`src/rtl/muldiv_unit_if.sv`:
```
// Bus bundle between the EX stage and the multiply/divide unit: operation
// launch, squash, MTHI/MTLO writes, and the HI/LO results with status.
interface muldiv_unit_if #(
    parameter int DATA_WIDTH = 32
) ();
    logic                  start;
    logic [1:0]            op;
    logic [DATA_WIDTH-1:0] op_a;
    logic [DATA_WIDTH-1:0] op_b;
    logic                  flush;
    logic [1:0]            hilo_we;
    logic [DATA_WIDTH-1:0] hilo_wdata;
    logic                  busy;
    logic                  done;
    logic                  div_zero;
    logic [DATA_WIDTH-1:0] hi;
    logic [DATA_WIDTH-1:0] lo;

    modport master (
        output start, op, op_a, op_b, flush, hilo_we, hilo_wdata,
        input  busy, done, div_zero, hi, lo
    );

    modport slave (
        input  start, op, op_a, op_b, flush, hilo_we, hilo_wdata,
        output busy, done, div_zero, hi, lo
    );
endinterface

```
`src/rtl/muldiv_unit.sv`:
```
// Iterative MULT/MULTU/DIV/DIVU unit owning the architectural HI/LO registers.
// Signed operations run on magnitudes; signs are reapplied in the FIX state.
module muldiv_unit #(
    parameter int DATA_WIDTH = 32
) (
    input logic         clk,
    input logic         reset,
    muldiv_unit_if.slave bus
);
    localparam int W  = DATA_WIDTH;
    localparam int CW = $clog2(W);
    localparam logic [CW-1:0] LAST = CW'(W - 1);

    typedef enum logic [1:0] {IDLE, MUL, DIV, FIX} stateT;

    stateT           state;
    logic            busyR, doneR, divZeroR;
    logic [W-1:0]    hiR, loR;
    logic [CW-1:0]   cnt;
    logic            isDiv, divByZero, negQ, negR;
    // operand: multiplicand (MUL) or divisor (DIV); accLo: multiplier or dividend/quotient
    logic [W-1:0]    operand, rawA, accHi, accLo;

    logic            aNeg, bNeg;
    logic [W-1:0]    aMag, bMag;
    logic [W:0]      mulSum, divShift, divTrial;
    logic [2*W-1:0]  prodNeg;
    logic [W-1:0]    quoNeg, remNeg;

    assign aNeg     = bus.op[0] & bus.op_a[W-1];
    assign bNeg     = bus.op[0] & bus.op_b[W-1];
    assign aMag     = aNeg ? -bus.op_a : bus.op_a;
    assign bMag     = bNeg ? -bus.op_b : bus.op_b;
    assign mulSum   = {1'b0, accHi} + (accLo[0] ? {1'b0, operand} : '0);
    assign divShift = {accHi, accLo[W-1]};
    assign divTrial = divShift - {1'b0, operand};
    assign prodNeg  = -{accHi, accLo};
    assign quoNeg   = -accLo;
    assign remNeg   = -accHi;

    assign bus.busy     = busyR;
    assign bus.done     = doneR;
    assign bus.div_zero = divZeroR;
    assign bus.hi       = hiR;
    assign bus.lo       = loR;

    // Control FSM, datapath iteration and HI/LO register updates.
    always_ff @(posedge clk) begin
        if (reset) begin
            state     <= IDLE;
            busyR     <= 1'b0;
            doneR     <= 1'b0;
            divZeroR  <= 1'b0;
            hiR       <= '0;
            loR       <= '0;
            cnt       <= '0;
            isDiv     <= 1'b0;
            divByZero <= 1'b0;
            negQ      <= 1'b0;
            negR      <= 1'b0;
            operand   <= '0;
            rawA      <= '0;
            accHi     <= '0;
            accLo     <= '0;
        end else begin
            doneR    <= 1'b0;
            divZeroR <= 1'b0;
            case (state)
                IDLE: begin
                    if (bus.hilo_we[1]) hiR <= bus.hilo_wdata;
                    if (bus.hilo_we[0]) loR <= bus.hilo_wdata;
                    if (bus.start && !bus.flush) begin
                        busyR     <= 1'b1;
                        cnt       <= '0;
                        accHi     <= '0;
                        rawA      <= bus.op_a;
                        isDiv     <= bus.op[1];
                        divByZero <= bus.op[1] && (bus.op_b == '0);
                        negQ      <= aNeg ^ bNeg;
                        negR      <= aNeg;
                        if (bus.op[1]) begin
                            operand <= bMag;
                            accLo   <= aMag;
                            state   <= DIV;
                        end else begin
                            operand <= aMag;
                            accLo   <= bMag;
                            state   <= MUL;
                        end
                    end
                end
                MUL: begin
                    if (bus.flush) begin
                        state <= IDLE;
                        busyR <= 1'b0;
                    end else begin
                        accHi <= mulSum[W:1];
                        accLo <= {mulSum[0], accLo[W-1:1]};
                        cnt   <= cnt + CW'(1);
                        if (cnt == LAST) state <= FIX;
                    end
                end
                DIV: begin
                    if (bus.flush) begin
                        state <= IDLE;
                        busyR <= 1'b0;
                    end else begin
                        if (!divTrial[W]) begin
                            accHi <= divTrial[W-1:0];
                            accLo <= {accLo[W-2:0], 1'b1};
                        end else begin
                            accHi <= divShift[W-1:0];
                            accLo <= {accLo[W-2:0], 1'b0};
                        end
                        cnt <= cnt + CW'(1);
                        if (cnt == LAST) state <= FIX;
                    end
                end
                FIX: begin
                    state <= IDLE;
                    busyR <= 1'b0;
                    if (!bus.flush) begin
                        doneR <= 1'b1;
                        if (isDiv) begin
                            if (divByZero) begin
                                loR      <= '1;
                                hiR      <= rawA;
                                divZeroR <= 1'b1;
                            end else begin
                                loR <= negQ ? quoNeg : accLo;
                                hiR <= negR ? remNeg : accHi;
                            end
                        end else begin
                            {hiR, loR} <= negQ ? prodNeg : {accHi, accLo};
                        end
                    end
                end
                default: begin
                    state <= IDLE;
                    busyR <= 1'b0;
                end
            endcase
        end
    end
endmodule

```
`src/flat_wrapper.sv`:
```
// flat-port wrapper written by rule: the top's interface ports become plain ports
module muldiv_unit_flat 
#(
    parameter int DATA_WIDTH = 32
)
  (clk, reset, bus_start, bus_op, bus_op_a, bus_op_b, bus_flush, bus_hilo_we, bus_hilo_wdata, bus_busy, bus_done, bus_div_zero, bus_hi, bus_lo);
  muldiv_unit_if #(.DATA_WIDTH(DATA_WIDTH)) bus_i ();
  input logic clk;
  input logic reset;
  input wire logic [$bits(bus_i.start)-1:0] bus_start;
  input wire logic [$bits(bus_i.op)-1:0] bus_op;
  input wire logic [$bits(bus_i.op_a)-1:0] bus_op_a;
  input wire logic [$bits(bus_i.op_b)-1:0] bus_op_b;
  input wire logic [$bits(bus_i.flush)-1:0] bus_flush;
  input wire logic [$bits(bus_i.hilo_we)-1:0] bus_hilo_we;
  input wire logic [$bits(bus_i.hilo_wdata)-1:0] bus_hilo_wdata;
  output wire logic [$bits(bus_i.busy)-1:0] bus_busy;
  output wire logic [$bits(bus_i.done)-1:0] bus_done;
  output wire logic [$bits(bus_i.div_zero)-1:0] bus_div_zero;
  output wire logic [$bits(bus_i.hi)-1:0] bus_hi;
  output wire logic [$bits(bus_i.lo)-1:0] bus_lo;
  assign bus_i.start = bus_start;
  assign bus_i.op = bus_op;
  assign bus_i.op_a = bus_op_a;
  assign bus_i.op_b = bus_op_b;
  assign bus_i.flush = bus_flush;
  assign bus_i.hilo_we = bus_hilo_we;
  assign bus_i.hilo_wdata = bus_hilo_wdata;
  assign bus_busy = bus_i.busy;
  assign bus_done = bus_i.done;
  assign bus_div_zero = bus_i.div_zero;
  assign bus_hi = bus_i.hi;
  assign bus_lo = bus_i.lo;
  muldiv_unit #(.DATA_WIDTH(DATA_WIDTH)) u_core (.clk(clk), .reset(reset), .bus(bus_i));
endmodule
```
`config.mk`:
```
export PLATFORM = ihp-sg13g2
export DESIGN_NAME = muldiv_unit_flat
export DESIGN_NICKNAME = d
export VERILOG_FILES = /design/src/rtl/muldiv_unit_if.sv /design/src/rtl/muldiv_unit.sv /design/src/flat_wrapper.sv
export SDC_FILE = /design/constraint.sdc
export NUM_CORES = 1
export LEC_CHECK = 0
export BUFFER_PORTS_ARGS = -buffer_cell sg13g2_buf_2
export CAP_MARGIN = 10
export CORE_ASPECT_RATIO = 0.9
export CORE_MARGIN = 22
export CORE_UTILIZATION = 59
export CTS_BUF_LIST = sg13g2_buf_4 sg13g2_buf_8
export CTS_CLUSTER_SIZE = 5
export DETAILED_ROUTE_END_ITERATION = 10
export GPL_ROUTABILITY_DRIVEN = 0
export GPL_TIMING_DRIVEN = 0
export HOLD_SLACK_MARGIN = 0.03
export PLACE_DENSITY = 0.89
export SETUP_SLACK_MARGIN = 0.15
export SLEW_MARGIN = 0
export SYNTH_ARGS = -nofsm -noshare
export SYNTH_HDL_FRONTEND = slang
export SYNTH_SLANG_ARGS = --single-unit
export TNS_END_PERCENT = 50
```
`constraint.sdc`:
```
create_clock -name clk -period 4.3 [get_ports clk]
set_clock_uncertainty 0.05 [all_clocks]
set_input_delay 0.215 -clock clk [delete_from_list [all_inputs] [get_ports clk]]
set_output_delay 0.215 -clock clk [all_outputs]
set_load 0.005 [all_outputs]
```
# Word-level counts from Yosys, hierarchy flattened

Index checks and enable logic that the tools add are counted.

Register bits: 206
Input bits: 104
Output and inout bits: 67
Logic and storage cells: 100

$add $sub $neg: 8
Eq/ne operators: 13
Mux-type cells: 41
Bitwise operators: 5
Reductions and logical operators: 18

Operator list:

| cell                                           | count |
|---|---|
| two-way mux 32 bit                             | 22 |
| one-hot mux 32 bit (3 select lines)            | 2 |
| negator 32 bit                                 | 4 |
| one-hot mux 32 bit (2 select lines)            | 2 |
| two-way mux 64 bit                             | 1 |
| negator 64 bit                                 | 1 |
| adder 32 x 33 -> 33 bit                        | 1 |
| subtractor 33 x 32 -> 33 bit                   | 1 |
| zero test 32 bit                               | 1 |
| != test 2 bit (second input constant)          | 6 |
| two-way mux 5 bit                              | 2 |
| one-hot mux 5 bit (2 select lines)             | 1 |
| AND reduction 3 bit                            | 3 |
| two-way mux 2 bit                              | 4 |
| one-hot mux 2 bit (3 select lines)             | 1 |
| AND reduction 2 bit                            | 3 |
| adder 5 x 1 -> 5 bit (second input constant)   | 1 |
| == test 5 bit (second input constant)          | 1 |
| two-way mux 1 bit                              | 5 |
| == test 2 bit (second input constant)          | 2 |
| != test 2 x 1 -> 1 bit (second input constant) | 2 |
| AND reduction 4 bit                            | 1 |
| nonzero test 2 bit                             | 2 |
| OR reduction 2 bit                             | 2 |
| other kinds (11)                               | 14 |

# Logic depth before layout (Yosys ltp)

Gate-level depths: netlist (run 1).

Word-level depth: 6
Mapped depth: 25
Mapped depth without buffers: 16

# Worst setup path before layout (run 1)

Ideal clock, no wire load.

Kind: reg-to-reg
From: reg u_core.accLo[0]
To: reg u_core.hiR[25], in the netlist u_core.bus.hi[25]
Library setup time: 0.126 ns
Arrival: 2.837 ns
Required time: 4.124 ns
Slack: 1.287 ns
Stages on the path, launching flop included: 26
Path buffers: 9
Clock period less this slack: 3.013 ns
Cell sequence: dfrbpq_1 -> buf_4 -> or4_1 -> buf_4 -> nor4_2 -> nand4_1 -> buf_4 -> nor4_2 -> and4_1 -> buf_2 -> and4_1 -> buf_2 -> nand4_1 -> buf_2 -> or4_1 -> buf_4 -> or3_1 -> buf_4 -> or2_1 -> buf_2 -> o21ai_1 -> xnor2_1 -> o21ai_1 -> o21ai_1 -> nor2_1 -> nor3_2

Cells in the longest elaborated chain, start to end: 5

Ends and longest elaborated chain:

| element                             | RTL line           | text |
|---|---|---|
| from (decl)                         | muldiv_unit.sv:22  | `logic [W-1:0] operand, rawA, accHi, accLo;` |
| from (signal assigned)              | muldiv_unit.sv:83  | `accLo <= aMag;` |
| from (signal assigned)              | muldiv_unit.sv:87  | `accLo <= bMag;` |
| from (signal assigned)              | muldiv_unit.sv:98  | `accLo <= {mulSum[0], accLo[W-1:1]};` |
| negator 64 bit                      | muldiv_unit.sv:37  | `assign prodNeg = -{accHi, accLo};` |
| two-way mux 64 bit                  | muldiv_unit.sv:134 | `{hiR, loR} <= negQ ? prodNeg : {accHi, accLo};` |
| two-way mux 32 bit                  | muldiv_unit.sv:124 | `if (isDiv) begin` |
| two-way mux 32 bit                  | muldiv_unit.sv:122 | `if (!bus.flush) begin` |
| one-hot mux 32 bit (2 select lines) | muldiv_unit.sv:68  | `case (state)` |
| to (signal assigned)                | muldiv_unit.sv:70  | `if (bus.hilo_we[1]) hiR <= bus.hilo_wdata;` |
| to (signal assigned)                | muldiv_unit.sv:127 | `hiR <= rawA;` |
| to (signal assigned)                | muldiv_unit.sv:134 |  |
| to (decl)                           | muldiv_unit.sv:18  | `logic [W-1:0] hiR, loR;` |

Every way passes these cells. The select of a mux whose other input is x is not followed.
A chain may end at the register's enable or synchronous reset.

# Worst setup path after layout (run 1)

From: reg u_core.accHi[3]
To: reg u_core.accLo[0]

Cells in the longest elaborated chain, start to end: 4

Ends and longest elaborated chain:

| element                             | RTL line           | text |
|---|---|---|
| from (decl)                         | muldiv_unit.sv:22  |  |
| from (signal assigned)              | muldiv_unit.sv:97  | `accHi <= mulSum[W:1];` |
| from (signal assigned)              | muldiv_unit.sv:109 | `accHi <= divTrial[W-1:0];` |
| from (signal assigned)              | muldiv_unit.sv:112 | `accHi <= divShift[W-1:0];` |
| subtractor 33 x 32 -> 33 bit        | muldiv_unit.sv:36  | `assign divTrial = divShift - {1'b0, operand};` |
| two-way mux 1 bit                   | muldiv_unit.sv:108 | `if (!divTrial[W]) begin` |
| two-way mux 32 bit                  | muldiv_unit.sv:104 | `if (bus.flush) begin` |
| one-hot mux 32 bit (3 select lines) | muldiv_unit.sv:68  |  |
| to (signal assigned)                | muldiv_unit.sv:83  |  |
| to (signal assigned)                | muldiv_unit.sv:110 | `accLo <= {accLo[W-2:0], 1'b1};` |
| to (signal assigned)                | muldiv_unit.sv:113 | `accLo <= {accLo[W-2:0], 1'b0};` |

Every way passes these cells. The select of a mux whose other input is x is not followed.

==> results of run 1 <==
[report_power, final]
group          internal [mW]  switching [mW]
clock network          0.988           0.649
logic                   1.90            3.38
registers               3.13          0.0988
[routing by layer]
metal / GRT usage / share of wire / vias up
Metal3: 0.2866 / 0.42 / 2515
Metal1: - / - / 10860
Metal5: 0.006247 / 0.027 / -
Metal4: 0.04605 / 0.17 / 254
Metal2: 0.3972 / 0.38 / 10950
[cell type report]
cell class,instances,share of cell area
buffer,357,0.07290
clock buffer,58,0.03327
multi-input combinational,2171,0.5210
clock inverter,1,0.0001324
timing repair buffer,384,0.07563
tie,206,0.03636
inverter,114,0.01531
sequential,206,0.2454
[repair_timing]
| action | 4_1_cts | 5_1_grt |
|---|---|---|
| setup buffers | 1 | 8 |
| pin swaps | 1 | 14 |
| gates resized for setup | 8 | 12 |
| endpoints found under the setup margin | 15 | 45 |
| hold buffers | 0 | 0 |
[Yosys cell counts, types with 13 or more instances]
library cell	count	area (um^2)
nor2b_1	39	353.8
xor2_1	65	943.5
and3_1	28	355.6
nand2b_1	63	571.5
a22oi_1	31	336.3
buf_2	38	344.7
nand2_1	376	2729
mux2_1	42	762.0
buf_4	20	290.3
nand4_1	38	413.7
dfrbpq_1	206	10090
nand3_1	88	798.3
or2_1	30	272.2
nor3_1	63	571.5
a221oi_1	100	1452
or4_1	13	188.7
xnor2_1	171	2482
and2_1	40	362.9
nor4_1	24	261.3
a21oi_1	289	2622
inv_1	111	604.2
o21ai_1	280	2540
or3_1	18	228.6
buf_1	290	2105
a21o_1	32	406.4
nor2_1	304	2206
[sequential cells by signal, summed over array words and instances (netlist names)]
signal,count
u_core.bus.done,1
u_core.operand,32
u_core.rawA,32
u_core.negR,1
u_core.cnt,5
u_core.negQ,1
u_core.bus.div_zero,1
u_core.divByZero,1
u_core.bus.lo,32
u_core.accHi,32
u_core.bus.busy,1
u_core.state,2
u_core.bus.hi,32
u_core.accLo,32
u_core.isDiv,1
[tightest hold or removal path: stages]
cell and delay (ns):
buf_2 0.07, nand2_1 0.04, a21oi_1 0.05
[worst max-delay path by stage]
stage / startpoint / to / slack (ns) / cells after the start
after floorplan: u_core.accLo[0] / u_core.bus.hi[25] / 1.29 / 25
after global placement: u_core.accLo[0] / u_core.bus.hi[19] / 0.76 / 25
after detailed placement: u_core.accLo[0] / u_core.accHi[7] / -0.40 / 24
after CTS: u_core.accHi[1] / u_core.accLo[0] / 0.13 / 25
after global routing: u_core.operand[9] / u_core.accLo[0] / 0.11 / 25
final: u_core.accHi[3] / u_core.accLo[0] / 0.25 / 26
[kinds of logic after synthesis]
| group | count (synthesis) | synth area share |
|---|---|---|
| mux | 42 | 0.02169 |
| simple gates | 1154 | 0.2781 |
| compound gates | 739 | 0.2123 |
| xor+xnor | 236 | 0.09749 |
| buf+inv | 471 | 0.1031 |
| flops | 206 | 0.2872 |
| other cells | 1 | 0.0002066 |
==> metrics.md, run 1 <==
| Metric | Value |
|---|---|
| Status | `completed` |
| Commonest non-fill, non-tap cells in the layout | `buf_1, nand2_1, nor2_1` |
| Tap Cells | `0` |
| Antenna violations before repair | `0` |
| Final hold vios | `0` |
| RR Startpoint | `u_core.accHi[3]` |
| Clk root buf | `buf_8` |
| Tmin final | `approximately 4 ns` |
| Worst Setup End Kind | `flip-flop` |
| Max_cap viols | `0` |
| Final worst setup slack | `~0.25 ns` |
| Power per cell area | `approximately 250 nW/um^2` |
| Bufs and invs on worst path | `12` |
| Crit start category | `flip-flop` |
| Synthesized instance count | `2849` |
| Port bufs | `150` |
| Slew HR | `0.7105` |
| CTS Buf Count | `between 50 and 60` |
| Metal2 Routed Length | `~45000 um` |
| Die width | `~300 um` |
| Final ANT Viol Nets | `0` |
| Post-Place Cells | `roughly 3400` |
| Sink Count | `206` |
| Tcrit/Tclk final | `0.9409` |
| Post-synth top flop | `dfrbpq_1` |
| Drc violations | `0` |
| Starting DRT DRC Count | `2904` |
| Layout cell share with drive strength beyond 1 | `0.09036` |
| Max-fanout violation count | `0` |
| Wire per inst | `between 30 and 40 um` |
| Peak VDD IR | `between 0.006 and 0.007 V` |
| Non-filler cells in the finished layout | `around 3500` |
| DPL Wire Length | `about 97000 um` |
| Power Total | `just over 10 mW` |
| H-tree levels | `3` |
| Worst slack, placed | `-0.4020 ns` |
| Hold Slack | `just over 0.06 ns` |
| Critical path class | `reg2reg` |
| CP top delay family | `buffers and inverters` |
| Hold Path Class | `in2reg` |
| Seq. cell area | `a little over 10000 um^2` |
| First-pass GRT wire length | `169700 um` |
| Clock transition at path regs | `~0.03 ns` |
| Filler cells | `slightly below 3000` |
| Worst R2R End | `u_core.accLo[0]` |
| # IOs | `about 170` |
| Crit path DAT | `roughly 4 ns` |
| CTS tree | `done` |
| RSZ-0062 raised after global routing | `yes` |
| Metal4 WL | `19720 um` |
| Post-DP Area | `just under 40000 um^2` |
| Max Fanout on Critical Path | `8` |
| DIE HEIGHT | `275.5 um` |
| Synth Warn # | `1` |
| Grt ovf | `0` |
| Vias/cell | `7.028` |
| Rows | `~60` |
| Worst Min Path Start | `bus_op_a[8]` |
| FF-to-FF setup slack | `0.25 ns` |
| Max Transition Viols Final | `0` |
| Vias in the first global route | `between 20000 and 25000` |
| WHS Endpoint | `u_core.rawA[8]` |
| Total Wirelength | `roughly 120000 um` |
| Design Area, Final | `~40000 um^2` |
| Final net count | `between 3000 and 4000` |
| Multi-input gate area | `roughly 21000 um^2` |
| Final setup viols | `0` |
| Fmax | `around 0.25 GHz` |
| Most common cell after layout, fill and taps aside | `buf_1` |
| Worst reg2reg path depth | `26` |
| Metal3 Routed Length | `roughly 50000 um` |
| Clock buffer depth | `3` |
| Initial Util | `0.5934` |
| Overall Global Routing Usage | `0.1804` |
| Largest net degree at the start of global routing | `9` |
| WHS Path Cells | `3` |
| Synth-to-Final Area Change | `17.02%` |
| Routed via count | `24580` |
| Critical-path top delay cell | `a221oi_1` |
| Leak pwr | `approximately 1400 nW` |
| Syn Area/Cell | `about 12 um^2` |
| Distinct cell type count after synthesis | `38` |
| CP required | `approximately 4.4 ns` |
| Clock latency on the worst-skew pair | `between 0.3 and 0.4 ns` |
| Seq/Total Area, Yosys | `0.2872` |
| ANT cells | `0` |
| Post-route setup TNS | `0 ns` |
| Cell Area, Synth | `roughly 35000 um^2` |
| Core Util, Final | `0.6944` |
| CP peak stage delay | `slightly below 0.3 ns` |
| First-pass iteration count of the detailed router | `7` |
| Core area | `59210 um^2` |
| Die ar. | `83000 um^2` |
| Yosys reg bits | `a little over 200` |
| Pin slew with the least headroom to its limit | `about 0.73 ns` |
(Power assumes the default switching activity.)
==> run 2, diff against run 1 <==
--- a/config.mk
+++ b/config.mk
@@ -9,14 +9,14 @@
 export CAP_MARGIN = 10
 export CORE_ASPECT_RATIO = 0.9
 export CORE_MARGIN = 22
-export CORE_UTILIZATION = 59
+export CORE_UTILIZATION = 63
 export CTS_BUF_LIST = sg13g2_buf_4 sg13g2_buf_8
 export CTS_CLUSTER_SIZE = 5
 export DETAILED_ROUTE_END_ITERATION = 10
 export GPL_ROUTABILITY_DRIVEN = 0
 export GPL_TIMING_DRIVEN = 0
 export HOLD_SLACK_MARGIN = 0.03
-export PLACE_DENSITY = 0.89
+export PLACE_DENSITY = 0.94
 export SETUP_SLACK_MARGIN = 0.15
 export SLEW_MARGIN = 0
 export SYNTH_ARGS = -nofsm -noshare
==> run 2 against run 1 <==
Die area fell by 5.4%; total power rose by 0.64%; cell area barely moved; highest routed layer unchanged; critical path type unchanged; wire length rose by 1.2%; largest power group unchanged; via count rose by 2.0%; core utilization rose by 4.8 points; maximum frequency rose by 0.66%; critical path depth did not move; clock-buffer cell count did not move; first-iteration DRC count fell by 2.3%.
==> metrics.md, run 2 (synthesized netlist as in run 1, its figures left out) <==
| Metric | Value |
|---|---|
| Status | `completed` |
| Worst Setup End Kind | `flip-flop` |
| Final worst setup slack | `0.2806 ns (+0.02644 ns)` |
| Leak pwr | `1166 nW (-14%)` |
| Die width | `292.9 um (-2.8%)` |
| Hold Path Class | `in2reg` |
| WHS Endpoint | `u_core.rawA[8]` |
| Filler cells | `2427 (-17%)` |
| Vias/cell | `7.165 (+1.9%)` |
| Final ANT Viol Nets | `0 (unchanged)` |
| CP required | `4.40 ns (+0.04 ns)` |
| Slew HR | `0.7677 (+0.05713)` |
| Pin slew with the least headroom to its limit | `0.5826 ns (-0.1432 ns)` |
| Max Transition Viols Final | `0 (unchanged)` |
| H-tree levels | `3 (unchanged)` |
| Critical path class | `reg2reg` |
| Clk root buf | `buf_8` |
| Final hold vios | `0 (unchanged)` |
| Design Area, Final | `41150 um^2 (about the same)` |
| Clock latency on the worst-skew pair | `0.30 ns (about the same)` |
| Power Total | `10.22 mW (+0.64%)` |
| Layout cell share with drive strength beyond 1 | `0.09145 (+0.001092)` |
| Post-route setup TNS | `0 ns (unchanged)` |
| Tmin final | `4.019 ns (-0.02644 ns)` |
| RSZ-0062 raised after global routing | `yes` |
| Vias in the first global route | `22520 (+0.46%)` |
| First-pass GRT wire length | `171900 um (+1.3%)` |
| Most common cell after layout, fill and taps aside | `buf_1` |
| Core Util, Final | `0.7421 (+0.04766)` |
| Total Wirelength | `119200 um (+1.2%)` |
| Fmax | `0.2488 GHz (+0.66%)` |
| Antenna violations before repair | `0 (unchanged)` |
| Commonest non-fill, non-tap cells in the layout | `buf_1, nand2_1, nor2_1` |
| DIE HEIGHT | `268.0 um (-2.7%)` |
| Rows | `59 (-3.3%)` |
| # IOs | `171 (unchanged)` |
| RR Startpoint | `u_core.accLo[0]` |
| Post-Place Cells | `3429 (unchanged)` |
| Power per cell area | `248.3 nW/um^2 (+0.57%)` |
| Grt ovf | `0 (unchanged)` |
| Post-DP Area | `39620 um^2 (unchanged)` |
| Non-filler cells in the finished layout | `3499 (+0.057%)` |
| Seq. cell area | `10090 um^2 (unchanged)` |
| ANT cells | `0 (unchanged)` |
| Multi-input gate area | `21430 um^2 (about the same)` |
| Max Fanout on Critical Path | `8 (unchanged)` |
| Worst Min Path Start | `bus_op_a[8]` |
| FF-to-FF setup slack | `0.28 ns (+0.03 ns)` |
| Synth-to-Final Area Change | `17.11% (about the same)` |
| DPL Wire Length | `96620 um (-0.26%)` |
| Clock buffer depth | `3 (unchanged)` |
| Crit path DAT | `4.12 ns (about the same)` |
| CTS Buf Count | `51 (unchanged)` |
| Starting DRT DRC Count | `2836 (-2.3%)` |
| Drc violations | `0 (unchanged)` |
| Sink Count | `206 (unchanged)` |
| CTS tree | `done` |
| Clock transition at path regs | `0.03 ns (about the same)` |
| WHS Path Cells | `3 (unchanged)` |
| First-pass iteration count of the detailed router | `5 (-2)` |
| Worst R2R End | `u_core.bus.hi[2]` |
| Core area | `55450 um^2 (-6.4%)` |
| Wire per inst | `34.08 um (+1.2%)` |
| Max_cap viols | `0 (unchanged)` |
| Worst reg2reg path depth | `26 (unchanged)` |
| Tcrit/Tclk final | `0.9347 (-0.006148)` |
| Largest net degree at the start of global routing | `9 (unchanged)` |
| Initial Util | `0.6337 (+0.04025)` |
| Crit start category | `flip-flop` |
| Final setup viols | `0 (unchanged)` |
| Max-fanout violation count | `0 (unchanged)` |
| Worst slack, placed | `-0.2416 ns (+0.1603 ns)` |
| Routed via count | `25070 (+2.0%)` |
| Hold Slack | `0.07384 ns (+0.01154 ns)` |
| Port bufs | `150 (unchanged)` |
| Final net count | `3597 (+0.056%)` |
| Peak VDD IR | `0.007160 V (+4.6%)` |
| Tap Cells | `0 (unchanged)` |
| Overall Global Routing Usage | `0.1917 (+0.01132)` |
| Die ar. | `78520 um^2 (-5.4%)` |
## run 2: worst max-delay path by stage
stage | startpoint | end | slack [ns] | cells after the start
finish | u_core.accLo[0] | u_core.bus.hi[2] | 0.28 | 26
global placement | u_core.accLo[0] | u_core.bus.hi[23] | 0.79 | 25
global route | u_core.accHi[1] | u_core.accHi[23] | 0.11 | 28
floorplan | u_core.accLo[0] | u_core.bus.hi[25] | 1.29 | 25
CTS | u_core.accLo[0] | u_core.bus.hi[7] | 0.15 | 26
detailed placement | u_core.accLo[0] | u_core.accHi[7] | -0.24 | 24
## run 2: timing repair
action / in CTS / in global routing
hold buffers: 0 / 0
gates resized for setup: 7 / 15
gates cloned: 0 / 0
pin swaps: 5 / 12
endpoints found under the hold margin: 0 / 0
setup buffers: 2 / 9
endpoints found under the setup margin: 14 / 54
## run 2: layer usage
| metal | share of wire | vias up | wire [um] | track usage |
|---|---|---|---|---|
| Metal4 | 0.19 | 314 | 22320 | 0.06369 |
| Metal3 | 0.41 | 2902 | 48590 | 0.2907 |
| Metal5 | 0.031 | - | 3725 | 0.01136 |
| Metal2 | 0.37 | 10990 | 44600 | 0.4193 |
| Metal1 | - | 10870 | - | - |
## run 2: final cells by class
class                           count  share of cell area
Multi-Input combinational cell   2171              0.5207
Sequential cell                   206              0.2452
Timing Repair Buffer              386             0.07615
Buffer                            357             0.07284
Tie cell                          206             0.03633
Clock buffer                       58             0.03325
Inverter                          114             0.01534
Clock inverter                      1           0.0001323
## run 2: critical path: stages (launching register included)
cell	delay [ns]
dfrbpq_1	0.18
buf_4	0.11
or4_1	0.21
buf_4	0.09
nor4_2	0.17
nand4_1	0.19
buf_4	0.14
nor4_2	0.15
and4_1	0.21
buf_2	0.10
and4_1	0.17
buf_2	0.09
nand4_1	0.18
buf_2	0.14
or4_1	0.16
buf_4	0.09
or3_1	0.15
buf_4	0.09
buf_2	0.16
buf_4	0.12
buf_1	0.18
o21ai_1	0.15
xnor2_1	0.12
o21ai_1	0.17
o21ai_1	0.14
nor2_1	0.05
nor3_1	0.11
## run 2: report_power, final
group / switching (mW) / internal [mW]
clock: 0.642 / 0.988
combinational: 3.44 / 1.91
sequential: 0.102 / 3.13
total: 4.18 / 6.03
